[config.mk]
export PLATFORM = asap7
export DESIGN_NAME = s_axi_write_gen2_flat
export DESIGN_NICKNAME = d
export VERILOG_FILES = /design/src/rtl/s_axi_write_gen2_pkg.sv /design/src/rtl/s_axi_write_gen2_if.sv /design/src/rtl/s_axi_wr_addr_decode.sv /design/src/rtl/s_axi_write_gen2.sv /design/src/flat_wrapper.sv
export SDC_FILE = /design/constraint.sdc
export NUM_CORES = 1
export LEC_CHECK = 0
export BUFFER_PORTS_ARGS = -buffer_cell BUFx4_ASAP7_75t_R
export CAP_MARGIN = 40
export CELL_PAD_IN_SITES_DETAIL_PLACEMENT = 2
export CELL_PAD_IN_SITES_GLOBAL_PLACEMENT = 2
export CORE_MARGIN = 1
export CORE_UTILIZATION = 30
export CORNER = BC
export DETAILED_ROUTE_END_ITERATION = 7
export HOLD_SLACK_MARGIN = 10.0
export PLACE_DENSITY_LB_ADDON = 0.25
export SLEW_MARGIN = 0
export SYNTH_ARGS = -nofsm -noshare
export SYNTH_HDL_FRONTEND = slang
export SYNTH_SLANG_ARGS = --single-unit
[constraint.sdc]
# times in ps, capacitances in fF
create_clock -name clk -period 310 [get_ports clk]
set_input_delay 93 -clock clk [delete_from_list [all_inputs] [get_ports clk]]
set_output_delay 93 -clock clk [all_outputs]
set_load 2 [all_outputs]
[src/rtl/s_axi_write_gen2_pkg.sv]
// Shared constants and FSM state type for the gen2 AXI4-Lite write slave.
// Bank select codes, response codes and register/field offsets used by decoders and banks.
package s_axi_gen2_pkg;

  localparam logic [1:0] BANK0_SEL   = 2'b00;
  localparam logic [1:0] BANK1_SEL   = 2'b01;

  localparam logic [1:0] RESP_OKAY   = 2'b00;
  localparam logic [1:0] RESP_SLVERR = 2'b10;

  // Bank1 slot-table field offsets (addr[5:2])
  localparam int SRC_ADDR = 0;
  localparam int DST_ADDR = 1;
  localparam int SIZE     = 2;
  localparam int MODE     = 3;
  localparam int TRIGGER  = 4;
  localparam int PROFILE  = 5;

  // Bank0 register offsets (addr[13:6])
  localparam int CONTROL  = 0;
  localparam int END_CNT  = 3;

  typedef enum logic [1:0] {
    ACCEPT = 2'd0,
    COMMIT = 2'd1,
    RESP   = 2'd2
  } wr_state_e;

endpackage

[src/rtl/s_axi_write_gen2_if.sv]
// AXI4-Lite write-channel bundle (AW, W, B) with master and slave views.
import s_axi_gen2_pkg::*;

interface s_axi_write_gen2_if #(
  parameter int ADDR_WIDTH = 16,
  parameter int DATA_WIDTH = 32
);
  logic [ADDR_WIDTH-1:0]   S_AXI_AWADDR;
  logic                    S_AXI_AWVALID;
  logic                    S_AXI_AWREADY;
  logic [DATA_WIDTH-1:0]   S_AXI_WDATA;
  logic [DATA_WIDTH/8-1:0] S_AXI_WSTRB;
  logic                    S_AXI_WVALID;
  logic                    S_AXI_WREADY;
  logic [1:0]              S_AXI_BRESP;
  logic                    S_AXI_BVALID;
  logic                    S_AXI_BREADY;

  modport master (
    output S_AXI_AWADDR, S_AXI_AWVALID, S_AXI_WDATA, S_AXI_WSTRB, S_AXI_WVALID, S_AXI_BREADY,
    input  S_AXI_AWREADY, S_AXI_WREADY, S_AXI_BRESP, S_AXI_BVALID
  );

  modport slave (
    input  S_AXI_AWADDR, S_AXI_AWVALID, S_AXI_WDATA, S_AXI_WSTRB, S_AXI_WVALID, S_AXI_BREADY,
    output S_AXI_AWREADY, S_AXI_WREADY, S_AXI_BRESP, S_AXI_BVALID
  );
endinterface

[src/rtl/s_axi_wr_addr_decode.sv]
// Combinational address decode: maps addr/strb/busy to one-hot bank strobes and a response.
// Optional macro SEQ_WRITE_PROTECT_EN blocks bank1 writes while the sequencer is busy.
module s_axi_wr_addr_decode
  import s_axi_gen2_pkg::*;
#(
  parameter int STRB_WIDTH        = 4,
  parameter int BANK1_INDEX_WIDTH = 2,
  parameter int BANK1_NUM_FIELDS  = 6,
  parameter int BANK0_NUM_REGS    = 4
) (
  input  logic [15:0]                 addr,
  input  logic [STRB_WIDTH-1:0]       strb,
  input  logic                        busy,
  output logic [BANK0_NUM_REGS-1:0]   bank0_set,
  output logic [BANK1_NUM_FIELDS-1:0] bank1_set,
  output logic [1:0]                  resp
);

  logic [1:0]                     bank;
  logic [7:0]                     reg_idx;
  logic [3:0]                     field;
  logic [7-BANK1_INDEX_WIDTH:0]   slot_hi;
  logic                           strb_any;
  logic                           bank1_allow;
  logic                           addr_lsb_unused;

  assign bank            = addr[15:14];
  assign reg_idx         = addr[13:6];
  assign field           = addr[5:2];
  assign slot_hi         = addr[13:6+BANK1_INDEX_WIDTH];
  assign strb_any        = |strb;
  assign addr_lsb_unused = ^addr[1:0];

`ifdef SEQ_WRITE_PROTECT_EN
  // Bank0 stays writable so software can still stop a running sequencer.
  assign bank1_allow = !busy;
`else
  logic busy_unused;
  assign busy_unused = busy;
  assign bank1_allow = 1'b1;
`endif

  always_comb begin
    // NOTE: every output gets a default first so no path can infer a latch.
    bank0_set = '0;
    bank1_set = '0;
    resp      = RESP_SLVERR;
    if (bank == BANK0_SEL) begin
      if (int'(reg_idx) < BANK0_NUM_REGS) begin
        resp = RESP_OKAY;
        for (int i = 0; i < BANK0_NUM_REGS; i++)
          bank0_set[i] = strb_any && (int'(reg_idx) == i);
      end
    end else if (bank == BANK1_SEL) begin
      if (slot_hi == '0 && int'(field) < BANK1_NUM_FIELDS && bank1_allow) begin
        resp = RESP_OKAY;
        for (int i = 0; i < BANK1_NUM_FIELDS; i++)
          bank1_set[i] = strb_any && (int'(field) == i);
      end
    end
  end

endmodule

[src/rtl/s_axi_write_gen2.sv]
// Gen2 AXI4-Lite write slave for the DFX sequencer register file: AW/W holds, 3-state FSM,
// one-cycle set strobes. Optional macro SEQ_WRITE_PROTECT_EN (handled in the decoder).
module s_axi_write_gen2
  import s_axi_gen2_pkg::*;
#(
  parameter int ADDR_WIDTH        = 16,
  parameter int DATA_WIDTH        = 32,
  parameter int BANK1_INDEX_WIDTH = 2,
  parameter int BANK1_NUM_FIELDS  = 6,
  parameter int BANK0_NUM_REGS    = 4
) (
  input  logic                          clk,
  input  logic                          reset,
  s_axi_write_gen2_if.slave             axi,
  input  logic                          seq_busy,
  output logic [DATA_WIDTH-1:0]         ext_wr_data,
  output logic [DATA_WIDTH/8-1:0]       ext_wr_strb,
  output logic [BANK1_INDEX_WIDTH-1:0]  ext_bank1_index,
  output logic [BANK1_NUM_FIELDS-1:0]   ext_bank1_set,
  output logic [BANK0_NUM_REGS-1:0]     ext_bank0_set
);

  localparam int STRB_WIDTH = DATA_WIDTH / 8;

  wr_state_e               state_q, state_d;
  logic                    aw_full_q, aw_full_d;
  logic [15:0]             aw_addr_q, aw_addr_d;
  logic                    w_full_q, w_full_d;
  logic [DATA_WIDTH-1:0]   w_data_q, w_data_d;
  logic [STRB_WIDTH-1:0]   w_strb_q, w_strb_d;
  logic [1:0]              bresp_q, bresp_d;

  logic                        awready, wready;
  logic [BANK0_NUM_REGS-1:0]   dec_bank0_set;
  logic [BANK1_NUM_FIELDS-1:0] dec_bank1_set;
  logic [1:0]                  dec_resp;

  if (ADDR_WIDTH > 16) begin : g_addr_hi
    logic addr_hi_unused;
    assign addr_hi_unused = ^axi.S_AXI_AWADDR[ADDR_WIDTH-1:16];
  end

  // Ready depends only on registered state; reset forces every output low.
  assign awready = !reset && state_q == ACCEPT && !aw_full_q;
  assign wready  = !reset && state_q == ACCEPT && !w_full_q;

  s_axi_wr_addr_decode #(
    .STRB_WIDTH        (STRB_WIDTH),
    .BANK1_INDEX_WIDTH (BANK1_INDEX_WIDTH),
    .BANK1_NUM_FIELDS  (BANK1_NUM_FIELDS),
    .BANK0_NUM_REGS    (BANK0_NUM_REGS)
  ) u_decode (
    .addr      (aw_addr_q),
    .strb      (w_strb_q),
    .busy      (seq_busy),
    .bank0_set (dec_bank0_set),
    .bank1_set (dec_bank1_set),
    .resp      (dec_resp)
  );

  always_comb begin
    state_d   = state_q;
    aw_full_d = aw_full_q;
    aw_addr_d = aw_addr_q;
    w_full_d  = w_full_q;
    w_data_d  = w_data_q;
    w_strb_d  = w_strb_q;
    bresp_d   = bresp_q;
    unique case (state_q)
      ACCEPT: begin
        if (axi.S_AXI_AWVALID && awready) begin
          aw_full_d = 1'b1;
          aw_addr_d = axi.S_AXI_AWADDR[15:0];
        end
        if (axi.S_AXI_WVALID && wready) begin
          w_full_d = 1'b1;
          w_data_d = axi.S_AXI_WDATA;
          w_strb_d = axi.S_AXI_WSTRB;
        end
        if (aw_full_d && w_full_d) state_d = COMMIT;
      end
      COMMIT: begin
        bresp_d = dec_resp;
        state_d = RESP;
      end
      RESP: begin
        if (axi.S_AXI_BREADY) begin
          aw_full_d = 1'b0;
          w_full_d  = 1'b0;
          state_d   = ACCEPT;
        end
      end
      default: state_d = ACCEPT;
    endcase
  end

  // NOTE: sequential state uses non-blocking assignments so all flops update together.
  always_ff @(posedge clk) begin
    if (reset) begin
      state_q   <= ACCEPT;
      aw_full_q <= 1'b0;
      aw_addr_q <= '0;
      w_full_q  <= 1'b0;
      w_data_q  <= '0;
      w_strb_q  <= '0;
      bresp_q   <= RESP_OKAY;
    end else begin
      state_q   <= state_d;
      aw_full_q <= aw_full_d;
      aw_addr_q <= aw_addr_d;
      w_full_q  <= w_full_d;
      w_data_q  <= w_data_d;
      w_strb_q  <= w_strb_d;
      bresp_q   <= bresp_d;
    end
  end

  assign axi.S_AXI_AWREADY = awready;
  assign axi.S_AXI_WREADY  = wready;
  assign axi.S_AXI_BVALID  = !reset && state_q == RESP;
  assign axi.S_AXI_BRESP   = reset ? 2'b00 : bresp_q;

  assign ext_bank0_set   = (!reset && state_q == COMMIT) ? dec_bank0_set : '0;
  assign ext_bank1_set   = (!reset && state_q == COMMIT) ? dec_bank1_set : '0;
  assign ext_wr_data     = reset ? '0 : w_data_q;
  assign ext_wr_strb     = reset ? '0 : w_strb_q;
  assign ext_bank1_index = reset ? '0 : aw_addr_q[6 +: BANK1_INDEX_WIDTH];

endmodule

[src/flat_wrapper.sv]
// flat-port wrapper written by rule: the top's interface ports become plain ports
module s_axi_write_gen2_flat import s_axi_gen2_pkg::*;
#(
  parameter int ADDR_WIDTH        = 16,
  parameter int DATA_WIDTH        = 32,
  parameter int BANK1_INDEX_WIDTH = 2,
  parameter int BANK1_NUM_FIELDS  = 6,
  parameter int BANK0_NUM_REGS    = 4
)
  (clk, reset, seq_busy, ext_wr_data, ext_wr_strb, ext_bank1_index, ext_bank1_set, ext_bank0_set, axi_S_AXI_AWADDR, axi_S_AXI_AWVALID, axi_S_AXI_WDATA, axi_S_AXI_WSTRB, axi_S_AXI_WVALID, axi_S_AXI_BREADY, axi_S_AXI_AWREADY, axi_S_AXI_WREADY, axi_S_AXI_BRESP, axi_S_AXI_BVALID);
  s_axi_write_gen2_if #(.ADDR_WIDTH(ADDR_WIDTH), .DATA_WIDTH(DATA_WIDTH)) axi_i ();
  input  logic clk;
  input  logic reset;
  input  logic seq_busy;
  output logic [DATA_WIDTH-1:0] ext_wr_data;
  output logic [DATA_WIDTH/8-1:0] ext_wr_strb;
  output logic [BANK1_INDEX_WIDTH-1:0] ext_bank1_index;
  output logic [BANK1_NUM_FIELDS-1:0] ext_bank1_set;
  output logic [BANK0_NUM_REGS-1:0] ext_bank0_set;
  input wire logic [$bits(axi_i.S_AXI_AWADDR)-1:0] axi_S_AXI_AWADDR;
  input wire logic [$bits(axi_i.S_AXI_AWVALID)-1:0] axi_S_AXI_AWVALID;
  input wire logic [$bits(axi_i.S_AXI_WDATA)-1:0] axi_S_AXI_WDATA;
  input wire logic [$bits(axi_i.S_AXI_WSTRB)-1:0] axi_S_AXI_WSTRB;
  input wire logic [$bits(axi_i.S_AXI_WVALID)-1:0] axi_S_AXI_WVALID;
  input wire logic [$bits(axi_i.S_AXI_BREADY)-1:0] axi_S_AXI_BREADY;
  output wire logic [$bits(axi_i.S_AXI_AWREADY)-1:0] axi_S_AXI_AWREADY;
  output wire logic [$bits(axi_i.S_AXI_WREADY)-1:0] axi_S_AXI_WREADY;
  output wire logic [$bits(axi_i.S_AXI_BRESP)-1:0] axi_S_AXI_BRESP;
  output wire logic [$bits(axi_i.S_AXI_BVALID)-1:0] axi_S_AXI_BVALID;
  assign axi_i.S_AXI_AWADDR = axi_S_AXI_AWADDR;
  assign axi_i.S_AXI_AWVALID = axi_S_AXI_AWVALID;
  assign axi_i.S_AXI_WDATA = axi_S_AXI_WDATA;
  assign axi_i.S_AXI_WSTRB = axi_S_AXI_WSTRB;
  assign axi_i.S_AXI_WVALID = axi_S_AXI_WVALID;
  assign axi_i.S_AXI_BREADY = axi_S_AXI_BREADY;
  assign axi_S_AXI_AWREADY = axi_i.S_AXI_AWREADY;
  assign axi_S_AXI_WREADY = axi_i.S_AXI_WREADY;
  assign axi_S_AXI_BRESP = axi_i.S_AXI_BRESP;
  assign axi_S_AXI_BVALID = axi_i.S_AXI_BVALID;
  s_axi_write_gen2 #(.ADDR_WIDTH(ADDR_WIDTH), .DATA_WIDTH(DATA_WIDTH), .BANK1_INDEX_WIDTH(BANK1_INDEX_WIDTH), .BANK1_NUM_FIELDS(BANK1_NUM_FIELDS), .BANK0_NUM_REGS(BANK0_NUM_REGS)) u_core (.clk(clk), .reset(reset), .axi(axi_i), .seq_busy(seq_busy), .ext_wr_data(ext_wr_data), .ext_wr_strb(ext_wr_strb), .ext_bank1_index(ext_bank1_index), .ext_bank1_set(ext_bank1_set), .ext_bank0_set(ext_bank0_set));
endmodule
======== Word-level counts from Yosys, hierarchy flattened ========
Cells that the tools add are included.
storage, ports and cells
  memories kept ........................... 0
  register bits after elaboration ......... 58
  memory bits (writable) .................. 0
  bits in read-only memories .............. 0
  latch bits .............................. 0
  word-level logic and storage cells ...... 80
cells by class
  multiply operators ...................... 0
  eq/ne operators ......................... 13
  divide/modulo/power cells ............... 0
  $add $sub $neg .......................... 0
  multiplexer cells ....................... 25
  shift operators ......................... 0
  reduce and logical (&&, ||, !) cells .... 33
  $lt $le $gt $ge ......................... 2
  bitwise gates (word level) .............. 0
operators by type and width
  cell                  number
  $mux W32              1
  $mux W6               4
  $logic_and A1 B1 Y1   19
  $eq A8 B3 Y1 const B  2
  $mux W2               8
  $mux W4               4
  $eq A4 B3 Y1 const B  2
  $eq A4 B4 Y1 const B  2
  $eq A8 B2 Y1 const B  1
  $logic_not A8 Y1      1
  $lt A8 B3 Y1 const B  1
  $reduce_and A2 Y1     4
  $logic_not A6 Y1      1
  $pmux W2 S3           1
  $mux W1               5
  $eq A2 B1 Y1 const B  2
  $eq A4 B2 Y1 const B  1
  $logic_not A2 Y1      2
  $logic_not A4 Y1      1
  $lt A4 B3 Y1 const B  1
  $ne A2 B2 Y1 const B  2
  $pmux W1 S2           2
  $reduce_or A4 Y1      1
  $logic_not A1 Y1      3
  2 further kinds       2

======== Longest topological paths before layout ========
Gate-level depths: netlist of the first run.
  depth in word-level cells ............... 9
  depth in mapped cells ................... 6
  gate-level depth less buffers ........... 4

======== Cells and area by module ========
A second synthesis of the first run with hierarchy kept.
second synthesis, totals
  cell total of the unflattened synthesis .. 328
  area, all modules ....................... 40.955 um2
by module, submodules not included
  module                seq. area each (um2)  times used  area an instance (um2)  cells each
  s_axi_write_gen2      16.913                1           38.200                  298
  s_axi_wr_addr_decode  0.000                 1           2.756                   30

======== Worst setup path after synthesis of the first run ========
OpenSTA, ideal clock, no wires.
  path type ............................... in2out
  start ................................... in reset
  end ..................................... out ext_bank0_set[0]
  cell stages on the path ................. 5
  setup slack ............................. 18.7 ps
  path buffers ............................ 2
  data arrival time ....................... 198.3 ps
  path through ............................ BUFx6f INVx2 BUFx3 AND5x2 AND4x2
on the way
  word-level cells in the longest chain between the ends .. 3
RTL lines
  item                 RTL line                 text
  start, declared      flat_wrapper.sv:13       input logic reset;
  $logic_not A1 Y1     s_axi_write_gen2.sv:123  assign ext_bank0_set = (!reset && state_q == COMMIT) ? dec_bank0_set : '0;
  $logic_and A1 B1 Y1  s_axi_write_gen2.sv:123
  $mux W4              s_axi_write_gen2.sv:123
  end, declared        flat_wrapper.sv:19       output logic [BANK0_NUM_REGS-1:0] ext_bank0_set;
Every way passes these cells.

======== Worst setup path in the final report of the first run ========
  start ................................... reg u_core.aw_addr_q[10]
  end ..................................... out ext_bank0_set[2]
on the way
  word-level cells in the longest chain between the ends .. 5
  elaborated cells between the ends (all ways) .. 6
RTL lines
  item                                                                  RTL line                    text
  start, declared                                                       s_axi_write_gen2.sv:27      logic [15:0] aw_addr_q, aw_addr_d;
  start signal, assigned                                                s_axi_write_gen2.sv:110     aw_addr_q <= aw_addr_d;
  parallel branches: the longest is 2 deep, another holds $lt A8 B3 Y1  --
  $mux W4 (*)                                                           s_axi_wr_addr_decode.sv:49  if (int'(reg_idx) < BANK0_NUM_REGS) begin
  $mux W4 (*)                                                           s_axi_wr_addr_decode.sv:48  if (bank == BANK0_SEL) begin
  $mux W4 (*)                                                           s_axi_write_gen2.sv:123
Every way passes the cells marked *.

==> results by group, run 1 <==
Synthesis
  • Ys async rst share: 0
  • Yosys top cell area share: 0.446
  • Syn. warnings: 1
  • Sequential element share of the synthesized area: 0.446
  • Top_reg_cell synth: DFFHQNx1
  • Syn Inst Count: ~270
  • Post-synthesis cell area: approximately 36 µm²
  • Flop and latch count out of synthesis: 55
  • Area leader, netlist: DFFHQNx1
  • Ranking of synthesized cells by area: DFFHQNx1, AND3x1, NOR2x1, AO21x1, OA21x2
  • Syn avg cell area: between 0.1 and 0.15 µm²
  • Cell variety after synth: 27
  • Syn nets: between 300 and 400

Clock network
  • Clock Sinks: 55
  • CTS Buf Count: 5
  • # hold bufs at CTS: 0
  • Root Driver: BUFx4
  • CTS tree: built
  • Clk Latency, worst-skew pair: 44 ps
  • H-tree levels: 2
  • Max Root-Sink Buffers: 2
  • Clock-pin slew on the worst setup and hold paths: 23 ps

Detailed routing
  • Detail-routed via count per cell: around 6.3
  • Vias: around 2900
  • WL final: slightly above 900 µm
  • TritonRoute pass-1 iters: 3
  • Drt wl/cell: between 2 and 2.5 µm
  • M3 Wirelength: 429 µm
  • DR top layer: M5
  • Routed M4 length: 104 µm
  • M2 wire length: 341 µm
  • Initial DRC count: between 40 and 50
  • Post-route DRC: 0
  • Post-route ant nets: 0

Placement
  • Gpl congestion: 0.516
  • IO Port Bufs: between 100 and 150
  • Dpl hpwl: 656 µm
  • Placed cell area: about 48 µm²
  • Pre-CTS WS: between 10 and 15 ps

STA
  • Clock Skews: between 2 and 3 ps
  • Fin crit period: 313 ps
  • Pins Over Slew Limit: 0
  • Top achievable clock speed: around 3200 MHz
  • Final WS setup: -3.14 ps
  • Final Hold Vio Count: 0
  • TNS Setup: -11.4 ps
  • Final setup viols: 4
  • Slew margin rel.: 0.657
  • Worst slew pin tran: 110 ps
  • RSZ-0062 raised after global routing: yes
  • Ratio of final minimum period to clock period: 1.01

Power and ir drop
  • Clock network fraction of design power: 0.226
  • LEAKAGE: about 0.033 µW
  • Reg power frac: 0.544
  • Final Total Pwr: around 560 µW
  • Comb power frac: 0.230
  • Peak VDD IR: between 2 and 3 mV
  • PwrDens: 11300 nW/µm²
  • Switching share of power: 0.272
  • Internal power: between 400 and 500 µW
  • Switching power: 153 µW

Cells and area
  • Share of cells above drive strength 1: 0.456
  • Most frequent cells in the layout: BUFx4, DFFHQNx1, AND3x1
  • Final net count: about 440
  • Fin util: 0.421
  • Antenna diodes: 0
  • Layout Area Growth over Synthesis: 38.1%
  • Most common cell after layout, fill and taps aside: BUFx4
  • Fin area: between 40 and 50 µm²

GRT
  • Vias in the first global route: ~3000
  • First-pass GRT wire length: roughly 1400 µm
  • Largest net degree at the start of global routing: 50
  • Total global routing overflow: 0
  • Total GRT Usage: 0.0676

Setup path
  • Crit path from: u_core.aw_addr_q[10]
  • Setup crit start kind: flip-flop
  • Crit Path Class: reg -> out
  • CP Max Fanout: 5
  • CP Capture Type: output port
  • CP Data Required Time: 217 ps
  • WP data arrival: roughly 220 ps
  • Critical R2R Launch: u_core.state_q[1]

Floorplan
  • Die ar.: roughly 170 µm²
  • # rows: 40
  • I/O pin count: between 100 and 150
  • Starting Density: 0.305
  • Core area: about 120 µm²
  • Die Span Y: around 13 µm
  • Die X: between 10 and 15 µm

Outcome
  • Violated checks: negative setup slack
  • Status: finished, violations left

Flow run
  • Total of max-cap violations: 0

Worst hold path
  • Hold wc startpoint: u_core.w_data_q[1]
  • Hold WC Path Type: reg -> reg
==> kinds of logic (layout without fill, tap and decap cells) <==
kind of cell	after synthesis	after routing	share of synthesized area
AND/OR/NAND/NOR	116	117	0.306
AO/OA/AOI/OAI	65	65	0.177
other	1	1	0.00122
flip-flops	55	55	0.446
buffers and inverters	35	139	0.0702
==> synth_stat cells (all sizes together) (2+ instances only) <==
library cell and instances:
AND3 48, AND4 10, AND5 3, AO21 41, AOI21 2, BUF 22, DFFHQN 55, INV 13
NAND2 12, NOR2 40, OA21 11, OA211 9
==> final cells by class <==
class / count / area [µm²]
Tie cell: 1 / 0.0437
Clock buffer: 6 / 0.583
Timing Repair Buffer: 119 / 12.3
Fill cell: 758 / 68.2
Tap cell: 80 / 2.33
Clock inverter: 1 / 0.0729
Multi-Input combinational cell: 182 / 17.6
Sequential cell: 55 / 16.0
Inverter: 13 / 0.598
==> stage by stage <==
step	hold WS, ps	cells
6_report	50.3	457
5_1_grt	51.7	457
4_1_cts	50.8	455
3_5_place_dp	49.8	443
3_3_place_gp	49.8	443
2_1_floorplan	50.0	272
==> final timing paths <==
| check | end | slack (ps) | cells after the start |
|---|---|---|---|
| max | ext_bank0_set[2] | -3 | 5 |
| min | u_core.w_data_q[1] | 50 | 2 |
| max reg2reg | u_core.aw_addr_q[9] | 114 | 5 |
| min reg2reg | u_core.w_data_q[1] | 50 | 2 |
==> power groups by stage <==
stage	clock, µW	sequential [µW]	combinational, µW
after floorplan	0	313	84.3
after global placement	0	317	122
after detailed placement	0	317	123
after CTS	132	306	128
after global routing	137	307	136
final	127	306	129
==> per-layer routing <==
layer  global-route usage  vias to the layer above
M7                      0                        -
M6                      0                        0
M5                 0.0235                        0
M4                 0.0404                       62
M3                  0.130                      165
M2                  0.139                     1522
M1                      -                     1147
==> worst max-delay path: stages, from the launching register on <==
cell	delay [ps]
DFFHQNx1	43
AND4x1	23
AND4x2	31
AND5x2	36
AND4x2	28
BUFx6f	13
==> state kept, by name, indices dropped and copies added (netlist names) <==
signal            cells
u_core.w_strb_q       4
u_core.bresp_q        1
u_core.w_full_q       1
u_core.aw_addr_q     14
u_core.w_data_q      32
u_core.aw_full_q      1
u_core.state_q        2
==> what timing repair did <==
| item | CTS | global route |
|---|---|---|
| setup buffers | 4 | 2 |
| cloned | 1 | 0 |
| setup endpoints to repair | 10 | 10 |
| pin swaps | 3 | 7 |
| gates resized for setup | 11 | 6 |
Power figures use the tool's default switching activity.
==> inputs of run 2 (changes only) <==
--- a/config.mk
+++ b/config.mk
@@ -15,6 +15,7 @@
 export DETAILED_ROUTE_END_ITERATION = 7
 export HOLD_SLACK_MARGIN = 10.0
 export PLACE_DENSITY_LB_ADDON = 0.25
+export SKIP_LAST_GASP = 1
 export SLEW_MARGIN = 0
 export SYNTH_ARGS = -nofsm -noshare
 export SYNTH_HDL_FRONTEND = slang
==> run 2 against run 1 <==
Against the previous run: the run still ends with negative setup slack unresolved; worst setup slack got worse by 0.23 ps; via count decreased by 0.28%; total power about the same; largest cell class unchanged; design area decreased by 0.15%; non-clock buffer count unchanged; first-iteration DRC count increased by 4.8%; routed wire length decreased by 0.22%; highest routed layer unchanged; critical path depth unchanged; global-route usage unchanged.
==> results by group, run 2 (synthesized netlist as in run 1, its figures left out) <==
Cells and area
  • Antenna diodes: 0
  • # fillers: 757
  • Most common cell after layout, fill and taps aside: BUFx4
  • Fin area: ~50 µm²
  • Max FFs per register: 32
  • Final net count: 435
  • Share of cells above drive strength 1: 0.456
  • Most frequent cells in the layout: BUFx4, DFFHQNx1, AND3x1
  • Layout Area Growth over Synthesis: 37.9%
  • Top reg by flops: u_core.w_data_q
  • Biggest regs: u_core.w_data_q (32), u_core.aw_addr_q (14), u_core.w_strb_q (4)

Detailed routing
  • Vias: slightly below 3000
  • TritonRoute pass-1 iters: 3
  • Drt wl/cell: 2.02 µm
  • Post-route ant nets: 0
  • Initial DRC count: 44
  • Post-route DRC: 0
  • Detail-routed via count per cell: around 6.3
  • WL final: 923 µm

Clock network
  • H-tree levels: 2
  • Root Driver: BUFx4
  • Max Root-Sink Buffers: 2
  • # hold bufs at CTS: 0
  • CTS Buf Count: 5
  • Clock-pin slew on the worst setup and hold paths: 23 ps
  • CTS tree: built
  • Clk Latency, worst-skew pair: approximately 44 ps
  • Clock Sinks: 55

GRT
  • Vias in the first global route: approximately 3000
  • Largest net degree at the start of global routing: 50
  • Total global routing overflow: 0
  • First-pass GRT wire length: 1440 µm
  • Total GRT Usage: 0.0676

Outcome
  • Violated checks: negative setup slack
  • Status: finished, violations left

Floorplan
  • Die ar.: roughly 170 µm²
  • I/O pin count: between 100 and 150
  • Core area: around 120 µm²
  • Die X: about 13 µm
  • # rows: 40
  • Die Span Y: between 10 and 15 µm
  • Starting Density: 0.305

STA
  • Final Hold Vio Count: 0
  • RSZ-0062 raised after global routing: yes
  • Worst slew pin tran: 109 ps
  • Fin crit period: approximately 310 ps
  • Top achievable clock speed: about 3200 MHz
  • Final setup viols: 5
  • Slew margin rel.: 0.659
  • Ratio of final minimum period to clock period: 1.01
  • Final WS setup: -3.37 ps
  • Pins Over Slew Limit: 0
  • Clock Skews: ~2.6 ps

Placement
  • Placed cell area: about 48 µm²
  • IO Port Bufs: ~110
  • Dpl hpwl: roughly 660 µm
  • Gpl congestion: just over 0.5

Power and ir drop
  • Final Total Pwr: 563 µW
  • PwrDens: roughly 11000 nW/µm²
  • Peak VDD IR: about 2.9 mV
  • LEAKAGE: around 0.033 µW

Worst hold path
  • Hold Path Depth: 2
  • Hold WC Path Type: reg -> reg
  • Hold wc startpoint: u_core.w_data_q[1]

Setup path
  • CP Capture Type: output port
  • CP Data Required Time: 217 ps
  • Reg2reg path depth: 5
  • Crit path from: u_core.aw_addr_q[10]
  • CP Max Fanout: 5
  • Setup crit start kind: flip-flop
  • Crit Path Class: reg -> out
  • Critical R2R Launch: u_core.state_q[1]
  • WP data arrival: between 200 and 250 ps

Flow run
  • Total of max-cap violations: 0
run 2: critical path: stages (launching register included):
cell and delay, ps:
DFFHQNx1 43, AND4x1 23, AND4x2 31, AND5x2 36, AND4x2 28, BUFx4f 14
run 2: final cells by class:
| class | instances | area (µm²) | share of cell area |
|---|---|---|---|
| Tap cell | 80 | 2.33 | 0.0471 |
| Clock buffer | 6 | 0.583 | 0.0118 |
| Inverter | 13 | 0.598 | 0.0121 |
| Tie cell | 1 | 0.0437 | 0.000883 |
| Clock inverter | 1 | 0.0729 | 0.00147 |
| Multi-Input combinational cell | 182 | 17.6 | 0.356 |
| Timing Repair Buffer | 119 | 12.2 | 0.247 |
| Sequential cell | 55 | 16.0 | 0.324 |
run 2: power breakdown:
part | internal (µW) | switching [µW] | total (µW)
logic | 72.3 | 56.7 | 129
registers | 292 | 14.1 | 306
clock network | 45.1 | 82.5 | 128
run 2: metrics by stage:
stage          hold WS (ps)  TNS [ps]  cells  utilization  setup WS [ps]
6_report               50.3     -13.8    457        0.420          -3.37
5_1_grt                51.7     -42.4    457        0.420          -8.45
4_1_cts                50.8     -11.8    455        0.418          -3.06
3_5_place_dp           49.8         0    443        0.406           12.4
3_3_place_gp           49.8         0    443        0.406           13.4
2_1_floorplan          50.0         0    272            -           18.7
run 2: routing by layer:
layer / vias up / wire length, µm / global-route usage
M7: - / 0 / 0
M6: 0 / 0 / 0
M5: 0 / 49 / 0.0235
M4: 62 / 103 / 0.0404
M3: 167 / 428 / 0.130
M2: 1512 / 342 / 0.139
M1: 1147 / - / -
run 2: path summary, 6_finish.rpt:
kind	to	slack, ps
setup / recovery	ext_bank0_set[2]	-3
hold reg to reg	u_core.w_data_q[1]	50
hold / removal	u_core.w_data_q[1]	50
setup reg to reg	u_core.aw_addr_q[9]	114
run 2: repair_timing:
item | in CTS | in global routing
setup buffers | 4 | 2
pin swaps | 2 | 6
endpoints found under the hold margin | 0 | 0
gates resized for setup | 9 | 5
setup endpoints to repair | 10 | 10
cloned | 1 | 0
==> inputs of run 3 (changes only) <==
--- a/config.mk
+++ b/config.mk
@@ -5,7 +5,7 @@
 export SDC_FILE = /design/constraint.sdc
 export NUM_CORES = 1
 export LEC_CHECK = 0
-export BUFFER_PORTS_ARGS = -buffer_cell BUFx4_ASAP7_75t_R
+export BUFFER_PORTS_ARGS = -buffer_cell BUFx2_ASAP7_75t_R
 export CAP_MARGIN = 40
 export CELL_PAD_IN_SITES_DETAIL_PLACEMENT = 2
 export CELL_PAD_IN_SITES_GLOBAL_PLACEMENT = 2
==> run 3 against run 2 <==
Against the previous run: the run still ends with negative setup slack unresolved; total power up 2.6%; first-iteration DRC count up 4.5%; register-to-register slack about the same; non-clock buffer count down 3; combinational power down 11%; core utilization down 2.7 points; die area unchanged; design area down 6.4%; critical path type unchanged; largest cell class unchanged.
==> results by group, run 3 (synthesized netlist as in run 1, its figures left out) <==
Outcome
  • Status: finished, violations left
  • Violated checks: negative setup slack

Detailed routing
  • WL final: around 910 µm
  • TritonRoute pass-1 iters: 3
  • Drt wl/cell: roughly 2.0 µm
  • Post-route DRC: 0
  • Post-route ant nets: 0
  • Detail-routed via count per cell: just over 6
  • Initial DRC count: 46
  • Vias: roughly 2800

Cells and area
  • Max FFs per register: 32
  • Most common cell after layout, fill and taps aside: BUFx2
  • Most frequent cells in the layout: BUFx2, DFFHQNx1, AND3x1
  • Antenna diodes: 0
  • Layout Area Growth over Synthesis: 29.1%
  • Top reg by flops: u_core.w_data_q
  • Share of cells above drive strength 1: 0.453
  • Fin util: 0.394
  • Final net count: 432
  • Biggest regs: u_core.w_data_q (32), u_core.aw_addr_q (14), u_core.w_strb_q (4)
  • Fin area: 46.4 µm²

Clock network
  • H-tree levels: 2
  • Clock-pin slew on the worst setup and hold paths: approximately 23 ps
  • Clk Latency, worst-skew pair: approximately 44 ps
  • CTS Buf Count: 5
  • Root Driver: BUFx4
  • # hold bufs at CTS: 0
  • CTS tree: built
  • Clock Sinks: 55
  • Max Root-Sink Buffers: 2

Placement
  • Placed cell area: around 45 µm²
  • Dpl hpwl: 629 µm
  • Pre-CTS WS: roughly 20 ps
  • IO Port Bufs: between 100 and 150
  • Gpl congestion: 0.510

STA
  • Ratio of final minimum period to clock period: 1.01
  • Top achievable clock speed: 3200 MHz
  • Final WS setup: -2.64 ps
  • Slew margin rel.: 0.643
  • RSZ-0062 raised after global routing: yes
  • Fin crit period: about 310 ps
  • Worst slew pin tran: roughly 110 ps
  • Final Hold Vio Count: 0
  • Pins Over Slew Limit: 0
  • Final setup viols: 4
  • Clock Skews: 2.23 ps

Floorplan
  • Die Span Y: 12.9 µm
  • Core area: 118 µm²
  • I/O pin count: approximately 110
  • Starting Density: 0.305
  • Die ar.: ~170 µm²
  • # rows: 40
  • Die X: ~13 µm

Worst hold path
  • Hold Path Depth: 2
  • Hold WC Path Type: reg -> reg

Setup path
  • Max incr delay on CP: approximately 43 ps
  • CP Data Required Time: between 200 and 250 ps
  • Crit Path Class: reg -> out
  • Reg2reg path depth: 5
  • Setup crit start kind: flip-flop
  • Critical-path top delay cell: DFFHQNx1
  • Worst path most repeated cell: AND4x2
  • CP Max Fanout: 5
  • CP Capture Type: output port
  • WP data arrival: about 220 ps
  • CP cell instances: AND4x1, AND4x2, AND5x2, AND4x2, BUFx3

Power and ir drop
  • Internal power: about 420 µW
  • Switching power: between 150 and 200 µW
  • Comb power frac: 0.200
  • PwrDens: about 12000 nW/µm²
  • LEAKAGE: 0.0290 µW
  • Reg power frac: 0.528
  • Switching share of power: 0.273
  • Clock network fraction of design power: 0.272
  • Peak VDD IR: between 3 and 4 mV

GRT
  • Vias in the first global route: 3057
  • Total global routing overflow: 0
  • Largest net degree at the start of global routing: between 50 and 60
  • First-pass GRT wire length: 1450 µm
  • Total GRT Usage: 0.0673

Flow run
  • Total of max-cap violations: 0
run 3: power by group through the flow:
stage / Combinational, µW / Sequential (µW) / Clock, µW
after CTS: 117 / 305 / 161
after global placement: 108 / 316 / 0
after floorplan: 84.3 / 313 / 0
after detailed placement: 109 / 316 / 0
after global routing: 122 / 306 / 169
final: 115 / 305 / 157
run 3: area by class of cell:
type | instances | area (µm²)
clock buffers | 7 | 0.860
inverters | 13 | 0.598
tie cells | 1 | 0.0437
clock inverters | 1 | 0.0729
repair buffers | 116 | 8.81
well taps | 80 | 2.33
multi-input cells | 182 | 17.6
fillers | 756 | 71.4
flip-flops and latches | 55 | 16.0
run 3: path summary, 6_finish.rpt:
check | slack [ps] | start | to
worst max-delay path | -3 | u_core.aw_addr_q[11] | ext_bank0_set[3]
worst min-delay path | 50 | u_core.w_data_q[0] | u_core.w_data_q[0]
worst max register to register | 115 | u_core.state_q[1] | u_core.aw_addr_q[9]
worst min register to register | 50 | u_core.w_data_q[0] | u_core.w_data_q[0]
run 3: worst max-delay path, delay by kind of cell (launching register included):
family	cells	cell delay [ps]
AND/OR/NAND/NOR	4	117
flip-flops	1	43
buffers and inverters	1	14
run 3: metrics by stage:
step | TNS [ps] | power (µW) | instances | hold WS [ps]
after CTS | 0 | 583 | 455 | 51.0
after global placement | 0 | 424 | 441 | 49.9
after global routing | -41.3 | 597 | 455 | 52.2
final | -9.47 | 578 | 455 | 50.5
after detailed placement | 0 | 425 | 441 | 49.9
after floorplan | 0 | 398 | 272 | 50.0
run 3: metal layers:
layer	global-route usage	wire, µm	share of wire	vias up
M2	0.136	342	0.38	1444
M4	0.0397	98	0.11	61
M1	-	-	-	1142
M7	0	0	0	-
M5	0.0240	53	0.058	0
M6	0	0	0	0
M3	0.131	412	0.45	163
run 3: timing repair:
item,CTS,global route
pin swaps,1,5
resized for setup,6,6
cloned,1,0
setup buffers,5,0
endpoints found under the setup margin,10,10
